File: config.mk
export PLATFORM = asap7
export DESIGN_NAME = ps2_host_tx
export DESIGN_NICKNAME = d
export VERILOG_FILES = /design/src/rtl/ps2_host_tx.sv
export SDC_FILE = /design/constraint.sdc
export NUM_CORES = 1
export LEC_CHECK = 0
export ABC_AREA = 1
export BUFFER_PORTS_ARGS = -buffer_cell BUFx2_ASAP7_75t_R
export CAP_MARGIN = 20
export CORE_MARGIN = 1.2
export CORE_UTILIZATION = 42
export CORNER = WC
export CTS_CLUSTER_SIZE = 16
export DETAILED_ROUTE_END_ITERATION = 10
export PLACE_DENSITY_LB_ADDON = 0.1
export SYNTH_ARGS = -nofsm -noshare
export SYNTH_HDL_FRONTEND = slang
export SYNTH_SLANG_ARGS = --single-unit
File: constraint.sdc
# times in ps, capacitances in fF
create_clock -name Clk -period 695 [get_ports Clk]
set_input_delay 69.5 -clock Clk [delete_from_list [all_inputs] [get_ports Clk]]
set_output_delay 69.5 -clock Clk [all_outputs]
set_load 0.5 [all_outputs]
File: src/rtl/ps2_host_tx.sv
// ps2_host_tx: PS/2 host-to-device command transmitter driving open-drain pull-low enables.
// Optional PS2_TX_ACK_CHECK_EN: a device NACK on the ack clock drops the byte with tx_err instead of tx_done.
module ps2_host_tx #(
    parameter int CLK_HZ     = 50_000_000,
    parameter int INHIBIT_US = 100,
    parameter int TIMEOUT_US = 15000
) (
    input  logic       Clk,
    input  logic       Rst,
    input  logic [7:0] tx_data,
    input  logic       tx_valid,
    output logic       tx_ready,
    input  logic       key_clk_in,
    input  logic       key_data_in,
    output logic       key_clk_oe,
    output logic       key_data_oe,
    output logic       tx_busy,
    output logic       tx_done,
    output logic       tx_err
);
    localparam int INH = CLK_HZ / 1_000_000 * INHIBIT_US;
    localparam int TMO = CLK_HZ / 1_000_000 * TIMEOUT_US;
    localparam int CW  = $clog2((INH > TMO ? INH : TMO) + 1);
    localparam logic [CW-1:0] INH_LAST = CW'(INH - 1);
    localparam logic [CW-1:0] TMO_LAST = CW'(TMO - 1);

    typedef enum logic [2:0] {IDLE, INHIBIT, REQ, DATA, ACK, WAITIDLE, FIN} state_t;

    state_t          state;
    logic [7:0]      byte_r;
    logic            par;
    logic [CW-1:0]   cnt;
    logic [3:0]      bit_cnt;
    logic            kc_s1, kc_s2, kc_s3, kd_s1, kd_s2;
    logic            fe;

    assign fe      = kc_s3 & ~kc_s2;
    assign tx_busy = ~tx_ready;

    always_ff @(posedge Clk or negedge Rst) begin
        if (!Rst) begin
            state       <= IDLE;
            byte_r      <= '0;
            par         <= 1'b0;
            cnt         <= '0;
            bit_cnt     <= '0;
            kc_s1       <= 1'b1;
            kc_s2       <= 1'b1;
            kc_s3       <= 1'b1;
            kd_s1       <= 1'b1;
            kd_s2       <= 1'b1;
            tx_ready    <= 1'b1;
            key_clk_oe  <= 1'b0;
            key_data_oe <= 1'b0;
            tx_done     <= 1'b0;
            tx_err      <= 1'b0;
        end else begin
            kc_s1   <= key_clk_in;
            kc_s2   <= kc_s1;
            kc_s3   <= kc_s2;
            kd_s1   <= key_data_in;
            kd_s2   <= kd_s1;
            tx_done <= 1'b0;
            tx_err  <= 1'b0;
            case (state)
                IDLE: if (tx_valid) begin
                    byte_r     <= tx_data;
                    par        <= ~^tx_data;
                    cnt        <= '0;
                    key_clk_oe <= 1'b1;
                    tx_ready   <= 1'b0;
                    state      <= INHIBIT;
                end
                INHIBIT: if (cnt == INH_LAST) begin
                    key_data_oe <= 1'b1;
                    state       <= REQ;
                end else begin
                    cnt <= cnt + CW'(1);
                end
                REQ: begin
                    key_clk_oe <= 1'b0;
                    bit_cnt    <= '0;
                    cnt        <= '0;
                    state      <= DATA;
                end
                DATA, ACK, WAITIDLE: begin
                    cnt <= fe ? '0 : cnt + CW'(1);
                    if (state == WAITIDLE && kc_s2 && kd_s2) begin
                        tx_done <= 1'b1;
                        state   <= FIN;
                    end else if (fe && state == DATA) begin
                        // fe 1..8 data LSB first, fe 9 parity, fe 10 releases for the stop bit
                        bit_cnt     <= bit_cnt + 4'd1;
                        key_data_oe <= bit_cnt == 4'd8 ? ~par : bit_cnt == 4'd9 ? 1'b0 : ~byte_r[bit_cnt[2:0]];
                        if (bit_cnt == 4'd9) state <= ACK;
                    end else if (fe && state == ACK) begin
`ifdef PS2_TX_ACK_CHECK_EN
                        if (kd_s2) begin
                            tx_err <= 1'b1;
                            state  <= FIN;
                        end else begin
                            state <= WAITIDLE;
                        end
`else
                        state <= WAITIDLE;
`endif
                    end else if (!fe && cnt == TMO_LAST) begin
                        key_clk_oe  <= 1'b0;
                        key_data_oe <= 1'b0;
                        tx_err      <= 1'b1;
                        state       <= FIN;
                    end
                end
                // one spare cycle keeps done/err pulses apart from the rise of tx_ready
                FIN: begin
                    tx_ready <= 1'b1;
                    state    <= IDLE;
                end
                default: state <= IDLE;
            endcase
        end
    end
endmodule

## Word-level counts from Yosys, hierarchy flattened

Cells that the tools add are included.

- Reduce and logical (&&, ||, !) cells: 21
- Bitwise gates (word level): 5
- Equal/unequal tests: 22
- Add/sub/neg operators: 2
- Muxes and demuxes: 38
- Magnitude comparators: 1

Operators by type and width:

| cell | count |
|---|---|
| $pmux W20 S4 | 1 |
| $mux W20 | 3 |
| $mux W3 | 7 |
| $add A20 B1 Y20 const B | 1 |
| $eq A20 B13 Y1 const B | 1 |
| $eq A20 B20 Y1 const B | 1 |
| $mux W1 | 19 |
| $ne A2 B2 Y1 const B | 8 |
| $pmux W3 S4 | 1 |
| $eq A3 B3 Y1 const B | 3 |
| $eq A4 B4 Y1 const B | 2 |
| $mux W4 | 2 |
| $pmux W4 S2 | 1 |
| $reduce_xnor A8 Y1 | 1 |
| $eq A3 B2 Y1 const B | 2 |
| $ne A3 B3 Y1 const B | 2 |
| $reduce_and A3 Y1 | 2 |
| $reduce_and A6 Y1 | 1 |
| $reduce_bool A2 Y1 | 3 |
| $logic_and A1 B1 Y1 | 5 |
| $ne A5 B5 Y1 const B | 1 |
| $reduce_and A5 Y1 | 1 |
| $add A4 B1 Y4 const B | 1 |
| $lt A3 B4 Y1 const B | 1 |
| 14 further kinds | 19 |

- Register bits: 46
- Bits of input ports: 13
- Output and inout bits: 6
- Logic and storage cells: 104

## Depth between registers and ports, before layout

Gate-level depths: netlist (run 1).

- Word-level depth: 9
- Gate-level depth with buffers: 10
- Depth with buffers taken out: 10

## Least setup slack after synthesis (run 1)

No wires, ideal clock.

- Path kind: reg-to-reg
- From: reg state[0]
- To: reg cnt[8]
- Data arrival time: 392.6 ps
- Path slack: 267.4 ps
- Stages on the path, launching flop included: 10
- Required time: 659.9 ps
- Library setup time: 35.1 ps
- Clock period less this slack: 427.6 ps
- Path buffers: 1
- Path through: DFFASRHQNx1 INVx3 AND3x4 INVx4 NAND2x2 AO21x1 BUFx6f NOR2x2 AO21x1 NOR2x2

- Cells in the longest elaborated chain, start to end: 4
- Elaborated cells on any way between the ends: 12
- Classes of those cells: 7 x eq/ne; 1 x mux; 4 x reduce/logical

Ends and longest elaborated chain:

| item | RTL line | source |
|---|---|---|
| start, declared | 29 | `state_t state;` |
| start signal, assigned | 42 | `state <= IDLE;` |
| start signal, assigned | 72 | `state <= INHIBIT;` |
| start signal, assigned | 76 | `state <= REQ;` |
| $eq A3 B3 Y1 / $eq A3 B2 Y1 (equally long branches) | 65 | `case (state)` |
| $reduce_or A3 Y1 | 65 |  |
| $reduce_bool A4 Y1 (no source line) | n/a |  |
| $reduce_and A3 Y1 (no source line) | n/a |  |
| end signal, assigned | 78 | `cnt <= cnt + CW'(1);` |
| end signal, assigned | 87 | `cnt <= fe ? '0 : cnt + CW'(1);` |
| end, declared | 32 | `logic [CW-1:0] cnt;` |

Parallel ways exist; a longest one is shown, timed or not.
A chain may end at the register's enable or synchronous reset.

## Worst setup path in the final report (run 1)

- From: reg state[0]
- To: reg cnt[5]

The elaborated chain is that of the path after synthesis.

==> summary.txt, run 1 <==
Outcome
  • Status: finished, final reports clean

Worst setup path
  • Worst EP required: ~760 ps
  • Arrival @ worst endpoint: a little over 600 ps
  • Cell Chain, Critical Path: INVx3, AND3x4, INVx4, NAND2x2, AO21x1, NOR2x2, AO21x2, NOR2x2
  • CP Launch Type: flop
  • CP max stage cell: DFFASRHQNx1
  • Crit path kind: flop to flop
  • Max incr delay on CP: between 100 and 150 ps
  • Crit-path leading delay family: compound AO/OA/AOI/OAI gates
  • CP Buf/Inv Count: 2
  • CP max FO: 10
  • Cell mode on critical path: NOR2x2
  • Crit. End Element: flop

Floorplan
  • Rows: 38
  • Die Area: approximately 170 sq um
  • Horiz. Die Dim: between 10 and 15 um
  • I/O pins: 19
  • Initial Util: a little over two fifths
  • Die span in y: about 13 um
  • Core area: 107 sq um

Finish
  • Layout Area Growth over Synthesis: 13.3%
  • Fin area: around 53 sq um
  • Antenna diodes: 0
  • Total Nets Final: 431
  • Ratio of cells with drive above 1 in the final layout: 27.0%
  • Most frequent cells in the layout: 46 x NAND2x1, 46 x DFFASRHQNx1, 46 x TIEHIx1, 43 x INVx1, 38 x NOR2x1
  • FILL cells: 586

Routing
  • Wire length per cell: ~1.6 um
  • M3 wire len: 361 um
  • Total vias in the final route: 3,022
  • M4 WL: 48 um
  • Avg Vias per Cell: approximately 6.1
  • DRC errors left: 0
  • M2 WL: about 360 um
  • DR pass1 iterations: 2
  • Drt initial violations: 60
  • Remaining antenna violation count after routing: 0
  • Final wirelength: roughly 790 um

Job
  • Max Cap Viol: 0

GRT
  • Grt M2 use: roughly 16%
  • GRT Total Usage: 6.18%
  • Vias in the first global route: around 2,800
  • Most used routing layer: M2
  • GRT overflow: 0
  • Grt M4 use: 1.58%
  • First-pass GRT wire length: about 1300 um
  • Largest net degree at the start of global routing: 33
  • M3 Usage GRT: ~11%

Power
  • P_leak: 0.498 uW
  • Power per cell area: roughly 5000 nW/um^2
  • Maximum vdd drop: around 1900 uV

Clock network
  • Total CTS buffers: 5
  • CTS Root Buffer Type: BUFx2
  • Clock Sinks: 46
  • TritonCTS clock tree: done
  • Clock latency on the worst-skew pair: slightly below 90 ps
  • Clock buffer depth: 2
  • Post-CTS Setup Inserts: 0
  • Clock transition at path regs: about 68 ps
  • # hold bufs at CTS: 6
  • Post-CTS sizing: 0
  • H-tree depth: 2

STA
  • Tcrit/Tclk final: 79.3%
  • Measured slew at the worst slew-check pin: approximately 270 ps
  • Fmax: around 1800 MHz
  • Slew margin rel.: ~16%
  • Final Max Slew Viols: 0
  • Final Skew: ~11 ps
  • Setup TNS: 0 ps
  • Hold Vio Cnt, Final: 0
  • RSZ-0062 raised after global routing: false
  • Tmin final: about 550 ps
  • Setup violations, final: 0

Worst hold path
  • Worst Hold Class: primary input to asynchronous set/reset pin

Yosys
  • Syn. warnings: 1
  • Syn Area/Cell: 0.135 sq um
  • Mapped Cells: 345
  • Sequential area share after synthesis: about 37%
  • Yosys cell types: 39
  • Synthesized flop and latch total: 46
  • Syn Std Cell Area: about 47 sq um

Placement
  • GP Congestion: 0.557
  • HPWL after detailed placement: about 610 um
  • IO buf count: 18
  • Placed inst area: 51.1 sq um
==> flip-flops by register name (all words and copies together), names as in the netlist, 3 cells and up <==
register  flops
cnt          20
byte_r        8
bit_cnt       4
state         3
==> final timing paths <==
path	slack, ps	to	depth (start not counted)	start
setup / recovery	144	cnt[5]	8	state[0]
hold / removal	13	key_clk_oe	1	Rst
setup reg to reg	144	cnt[5]	8	state[0]
hold reg to reg	65	kc_s2	1	kc_s1
max in group asynchronous	520	cnt[9]	2	Rst
min in group Clk	21	kd_s1	3	key_data_in
==> final cells by class <==
type	count	area [sq um]	share of cell area [%]
Multi-Input combinational cell	237	25.5	48.3
Sequential cell	46	17.4	33.1
Inverter	51	2.58	4.89
Timing Repair Buffer	31	2.26	4.28
Tap cell	76	2.22	4.20
Tie cell	46	2.01	3.81
Clock buffer	6	0.569	1.08
Clock inverter	2	0.190	0.359
==> where the power goes <==
part	switching (uW)	total (uW)	internal, uW
registers	14.2	81.1	66.8
clock network	21.2	33.2	12.0
logic	83.3	142	58.2
==> cells in the mapped netlist, drive strengths merged <==
library cell  instances  area share (%)
INV                  51             5.5
NAND2                50             9.9
DFFASRHQN            46              37
NOR2                 44             9.0
OAI21                25             6.3
AND2                 17             3.4
OA21                 17             3.7
XOR2                 12             4.1
AND3                 10             2.1
AOI21                10             2.5
BUF                  10             2.2
OR3                  10             1.9
AO21                  9             1.7
NAND3                 9             3.1
NOR3                  5             1.7
OAI22                 5             1.6
OR2                   3            0.56
AND4                  2            0.44
AO22                  2            0.56
OA211                 2            0.50
AND5                  1            0.25
AO32                  1            0.25
AOI211                1            0.38
OA22                  1            0.31
TIEHI                 1           0.094
XNOR2                 1            0.34
==> routing by layer <==
metal / vias to the layer above / share of wire [%]
M1: 1199 / -
M2: 1700 / 46
M3: 110 / 46
M4: 13 / 6.1
M5: 0 / 2.0
M6: 0 / 0
M7: - / 0
==> through the flow <==
| stage | cells | power (uW) | setup slack [ps] | utilization [%] | hold WS [ps] |
|---|---|---|---|---|---|
| floorplan | 390 | 212 | 267 | - | 26.7 |
| global placement | 475 | 225 | 160 | 47.6 | 67.6 |
| detailed placement | 475 | 225 | 152 | 47.6 | 67.8 |
| CTS | 489 | 259 | 144 | 48.7 | 0.217 |
| global route | 495 | 270 | 120 | 49.1 | 10.8 |
| finish | 495 | 256 | 144 | 49.1 | 12.7 |
==> kinds of logic (layout without fill, tap and decap cells) <==
logic type	after synthesis	after routing	synth area share (%)
DFF	46	46	37.5
other	1	46	0.0940
AOI/OAI and AO/OA	73	73	17.8
and+or+nand+nor	151	151	32.5
buffers and inverters	61	90	7.70
xor gates and xnor gates	13	13	4.48
(Power assumes the default switching activity.)
==> inputs of run 2 (changes only) <==
- ABC_AREA: 1 -> 0
- clock period: 695 -> 510 ps (I/O delays scaled with it)
==> summary.txt, run 2 <==
Routing
  • Total vias in the final route: 2,990 (was 3,022)
  • Avg Vias per Cell: 6.39 (was 6.11)
  • Remaining antenna violation count after routing: 0 (unchanged)
  • Drt initial violations: 56 (was 60)
  • Final wirelength: 802 um (was 786 um)
  • DR pass1 iterations: 4 (was 2)
  • DRC errors left: 0 (unchanged)
  • Wire length per cell: 1.71 um (was 1.59 um)

Yosys
  • Yosys top cell area share: 42.7% (was 37.5%)
  • Leading area contributor after synthesis: DFFASRHQNx1 (unchanged)
  • Mapped Cells: 296 (was 345)
  • Synthesized flop and latch total: 46 (unchanged)
  • Syn Area/Cell: 0.138 sq um (was 0.135 sq um)
  • Syn Std Cell Area: 40.8 sq um (was 46.6 sq um)
  • Most frequent cell after synthesis: DFFASRHQNx1
  • Syn. warnings: 1 (unchanged)
  • Yosys cell types: 39 (unchanged)
  • Asr flop ratio synth: 100% (unchanged)
  • Sequential area share after synthesis: 42.7% (was 37.5%)
  • Commonest cells in the netlist: 46 x DFFASRHQNx1, 36 x INVx1, 27 x AO21x1 (was 46 x DFFASRHQNx1, 46 x NAND2x1, 43 x INVx1)
  • Main synth FF type: DFFASRHQNx1 (unchanged)
  • Top cells by area, synth: DFFASRHQNx1 43%, AO21x1 5.8%, XNOR2x2 3.9%, INVx1 3.9%, AND3x1 3.4% (was DFFASRHQNx1 37%, NAND2x1 8.6%, NOR2x1 7.1%, OAI21x1 6.3%, XOR2x2 4.1%)

GRT
  • Vias in the first global route: 2,802 (was 2,775)
  • First-pass GRT wire length: 1330 um (was 1340 um)
  • GRT Total Usage: 6.69% (was 6.18%)
  • Largest net degree at the start of global routing: 29 (was 33)
  • GRT overflow: 0 (unchanged)

Floorplan
  • Die span in y: 12.3 um (was 12.9 um)
  • Horiz. Die Dim: 12.3 um (was 12.9 um)
  • Core area: 92.4 sq um (was 107 sq um)
  • I/O pins: 19 (unchanged)
  • Initial Util: 44.2% (was 43.3%)
  • Rows: 35 (was 38)
  • Die Area: 150 sq um (was 167 sq um)

Finish
  • Most frequent cells in the layout: 71 x BUFx2, 46 x DFFASRHQNx1, 46 x TIEHIx1, 36 x INVx1, 27 x AO21x1 (was 46 x NAND2x1, 46 x DFFASRHQNx1, 46 x TIEHIx1, 43 x INVx1, 38 x NOR2x1)
  • Ratio of cells with drive above 1 in the final layout: 34.4% (was 27.0%)
  • Biggest register: cnt (unchanged)
  • Biggest regs: cnt (20), byte_r (8), bit_cnt (4) (unchanged)
  • Layout Area Growth over Synthesis: 20.1% (was 13.3%)
  • Commonest non-fill, non-tap cell in the layout: BUFx2
  • Total Nets Final: 410 (was 431)
  • Area occupied by multi-input gates: 20.2 sq um (was 25.5 sq um)
  • Reg area: 17.4 sq um (unchanged)
  • Max reg flops: 20 (unchanged)
  • FILL cells: 516 (was 586)
  • Antenna diodes: 0 (unchanged)

Job
  • Max Cap Viol: 0 (unchanged)

Placement
  • IO buf count: 18 (unchanged)
  • Post-Place Worst Slack: 14.4 ps (was 152 ps)
  • GP Congestion: 0.593 (was 0.557)
  • HPWL after detailed placement: 610 um (was 611 um)

Worst setup path
  • Cell Chain, Critical Path: OR5x1, OR4x1, OR4x1, OR3x1, OAI21x1, OA211x2 (was INVx3, AND3x4, INVx4, NAND2x2, AO21x1, NOR2x2, AO21x2, NOR2x2)
  • Crit path kind: flop to flop (unchanged)
  • Worst EP required: 567 ps (was 758 ps)
  • CP Buf/Inv Count: 0 (was 2)
  • Max incr delay on CP: 114 ps (was 137 ps)
  • CP Launch Type: flop (unchanged)
  • CP max stage cell: DFFASRHQNx1 (unchanged)
  • Crit. End Element: flop (unchanged)
  • Arrival @ worst endpoint: 557 ps (was 614 ps)
  • CP max FO: 5 (was 10)
  • Cell mode on critical path: OR4x1 (was NOR2x2)
  • Crit-path leading delay family: simple AND/OR/NAND/NOR gates (was compound AO/OA/AOI/OAI gates)

STA
  • Tcrit/Tclk final: 98.1% (was 79.3%)
  • RSZ-0062 raised after global routing: false (unchanged)
  • Setup violations, final: 0 (unchanged)
  • Tmin final: 500 ps (was 551 ps)
  • Fmax: 2000 MHz (was 1810 MHz)
  • Slew margin rel.: 35.7% (was 16.1%)
  • Final Skew: 9.05 ps (was 10.9 ps)
  • Setup TNS: 0 ps (unchanged)
  • Measured slew at the worst slew-check pin: 206 ps (was 269 ps)
  • Post-route setup slack: 9.57 ps (was 144 ps)
  • Final Max Slew Viols: 0 (unchanged)
  • Hold Vio Cnt, Final: 0 (unchanged)

Clock network
  • Clock Sinks: 46 (unchanged)
  • Total CTS buffers: 5 (unchanged)
  • TritonCTS clock tree: done (unchanged)
  • Clock buffer depth: 2 (unchanged)
  • Post-CTS sizing: 0 (unchanged)
  • H-tree depth: 2 (unchanged)
  • CTS Root Buffer Type: BUFx2 (unchanged)
  • Clock transition at path regs: 64 ps (was 68 ps)
  • Clock latency on the worst-skew pair: 83 ps (was 88 ps)

Outcome
  • Status: finished, final reports clean (unchanged)

Worst hold path
  • Worst Hold Class: primary input to flop (was primary input to asynchronous set/reset pin)

Power
  • Power per cell area: 6610 nW/um^2 (was 4860 nW/um^2)
  • Maximum vdd drop: 2710 uV (was 1870 uV)
  • P_leak: 0.489 uW (was 0.498 uW)
## run 2: worst register-to-register path, stage by stage (launching register included)
cell and delay [ps]:
DFFASRHQNx1 114, OR5x1 83, OR4x1 83, OR4x1 71, OR3x1 59, OAI21x1 21
OA211x2 43
## run 2: kinds of logic after synthesis
| family | share of synthesized area [%] |
|---|---|
| compound gates | 18.3 |
| simple gates | 26.5 |
| flops | 42.7 |
| xor+xnor | 4.71 |
| buf+inv | 7.68 |
| other cells | 0.107 |
## run 2: final timing paths
kind	slack [ps]	depth (start not counted)	endpoint	from
max	10	6	cnt[16]	cnt[0]
min in group asynchronous	16	2	byte_r[3]	Rst
min reg2reg	62	1	kd_s2	kd_s1
max in group asynchronous	329	3	cnt[0]	Rst
max reg2reg	10	6	cnt[16]	cnt[0]
min	11	3	kd_s1	key_data_in
## run 2: what timing repair did
action / 4_1_cts / 5_1_grt
hold buffers: 13 / 2
setup buffers: 0 / 3
endpoints found under the hold margin: 31 / 2
endpoints found under the setup margin: 0 / 3
## run 2: stage by stage
step	utilization, %	power (uW)	hold WS [ps]	area, sq um	std cells
final	53.1	324	11.1	49.1	468
after global routing	53.1	340	3.06	49.1	468
after CTS	52.7	325	1.89	48.7	463
after detailed placement	50.7	275	57.9	46.9	442
after global placement	50.7	273	57.8	46.9	442
after floorplan	-	246	8.16	42.8	341
## run 2: layout make-up
cell class	instances	share of cell area [%]
Timing Repair Buffer	66	9.81
Tie cell	46	4.10
Multi-Input combinational cell	195	41.2
Tap cell	70	4.16
Inverter	37	3.36
Sequential cell	46	35.5
Clock buffer	8	1.81
## run 2: layer usage
metal,track usage (%),up-vias,wire [um]
M5,1.45,0,12
M4,1.70,12,41
M3,13.4,89,395
M2,15.9,1705,351
M6,0,0,0
M1,-,1184,-
M7,0,-,0
## run 2: power breakdown
part | internal (uW) | total [uW] | switching, uW | leakage, uW
registers | 86.8 | 103 | 16.3 | 0.0958
logic | 82.8 | 172 | 88.6 | 0.379
clock network | 23.3 | 49.3 | 25.9 | 0.0146
total | 193 | 324 | 131 | 0.489
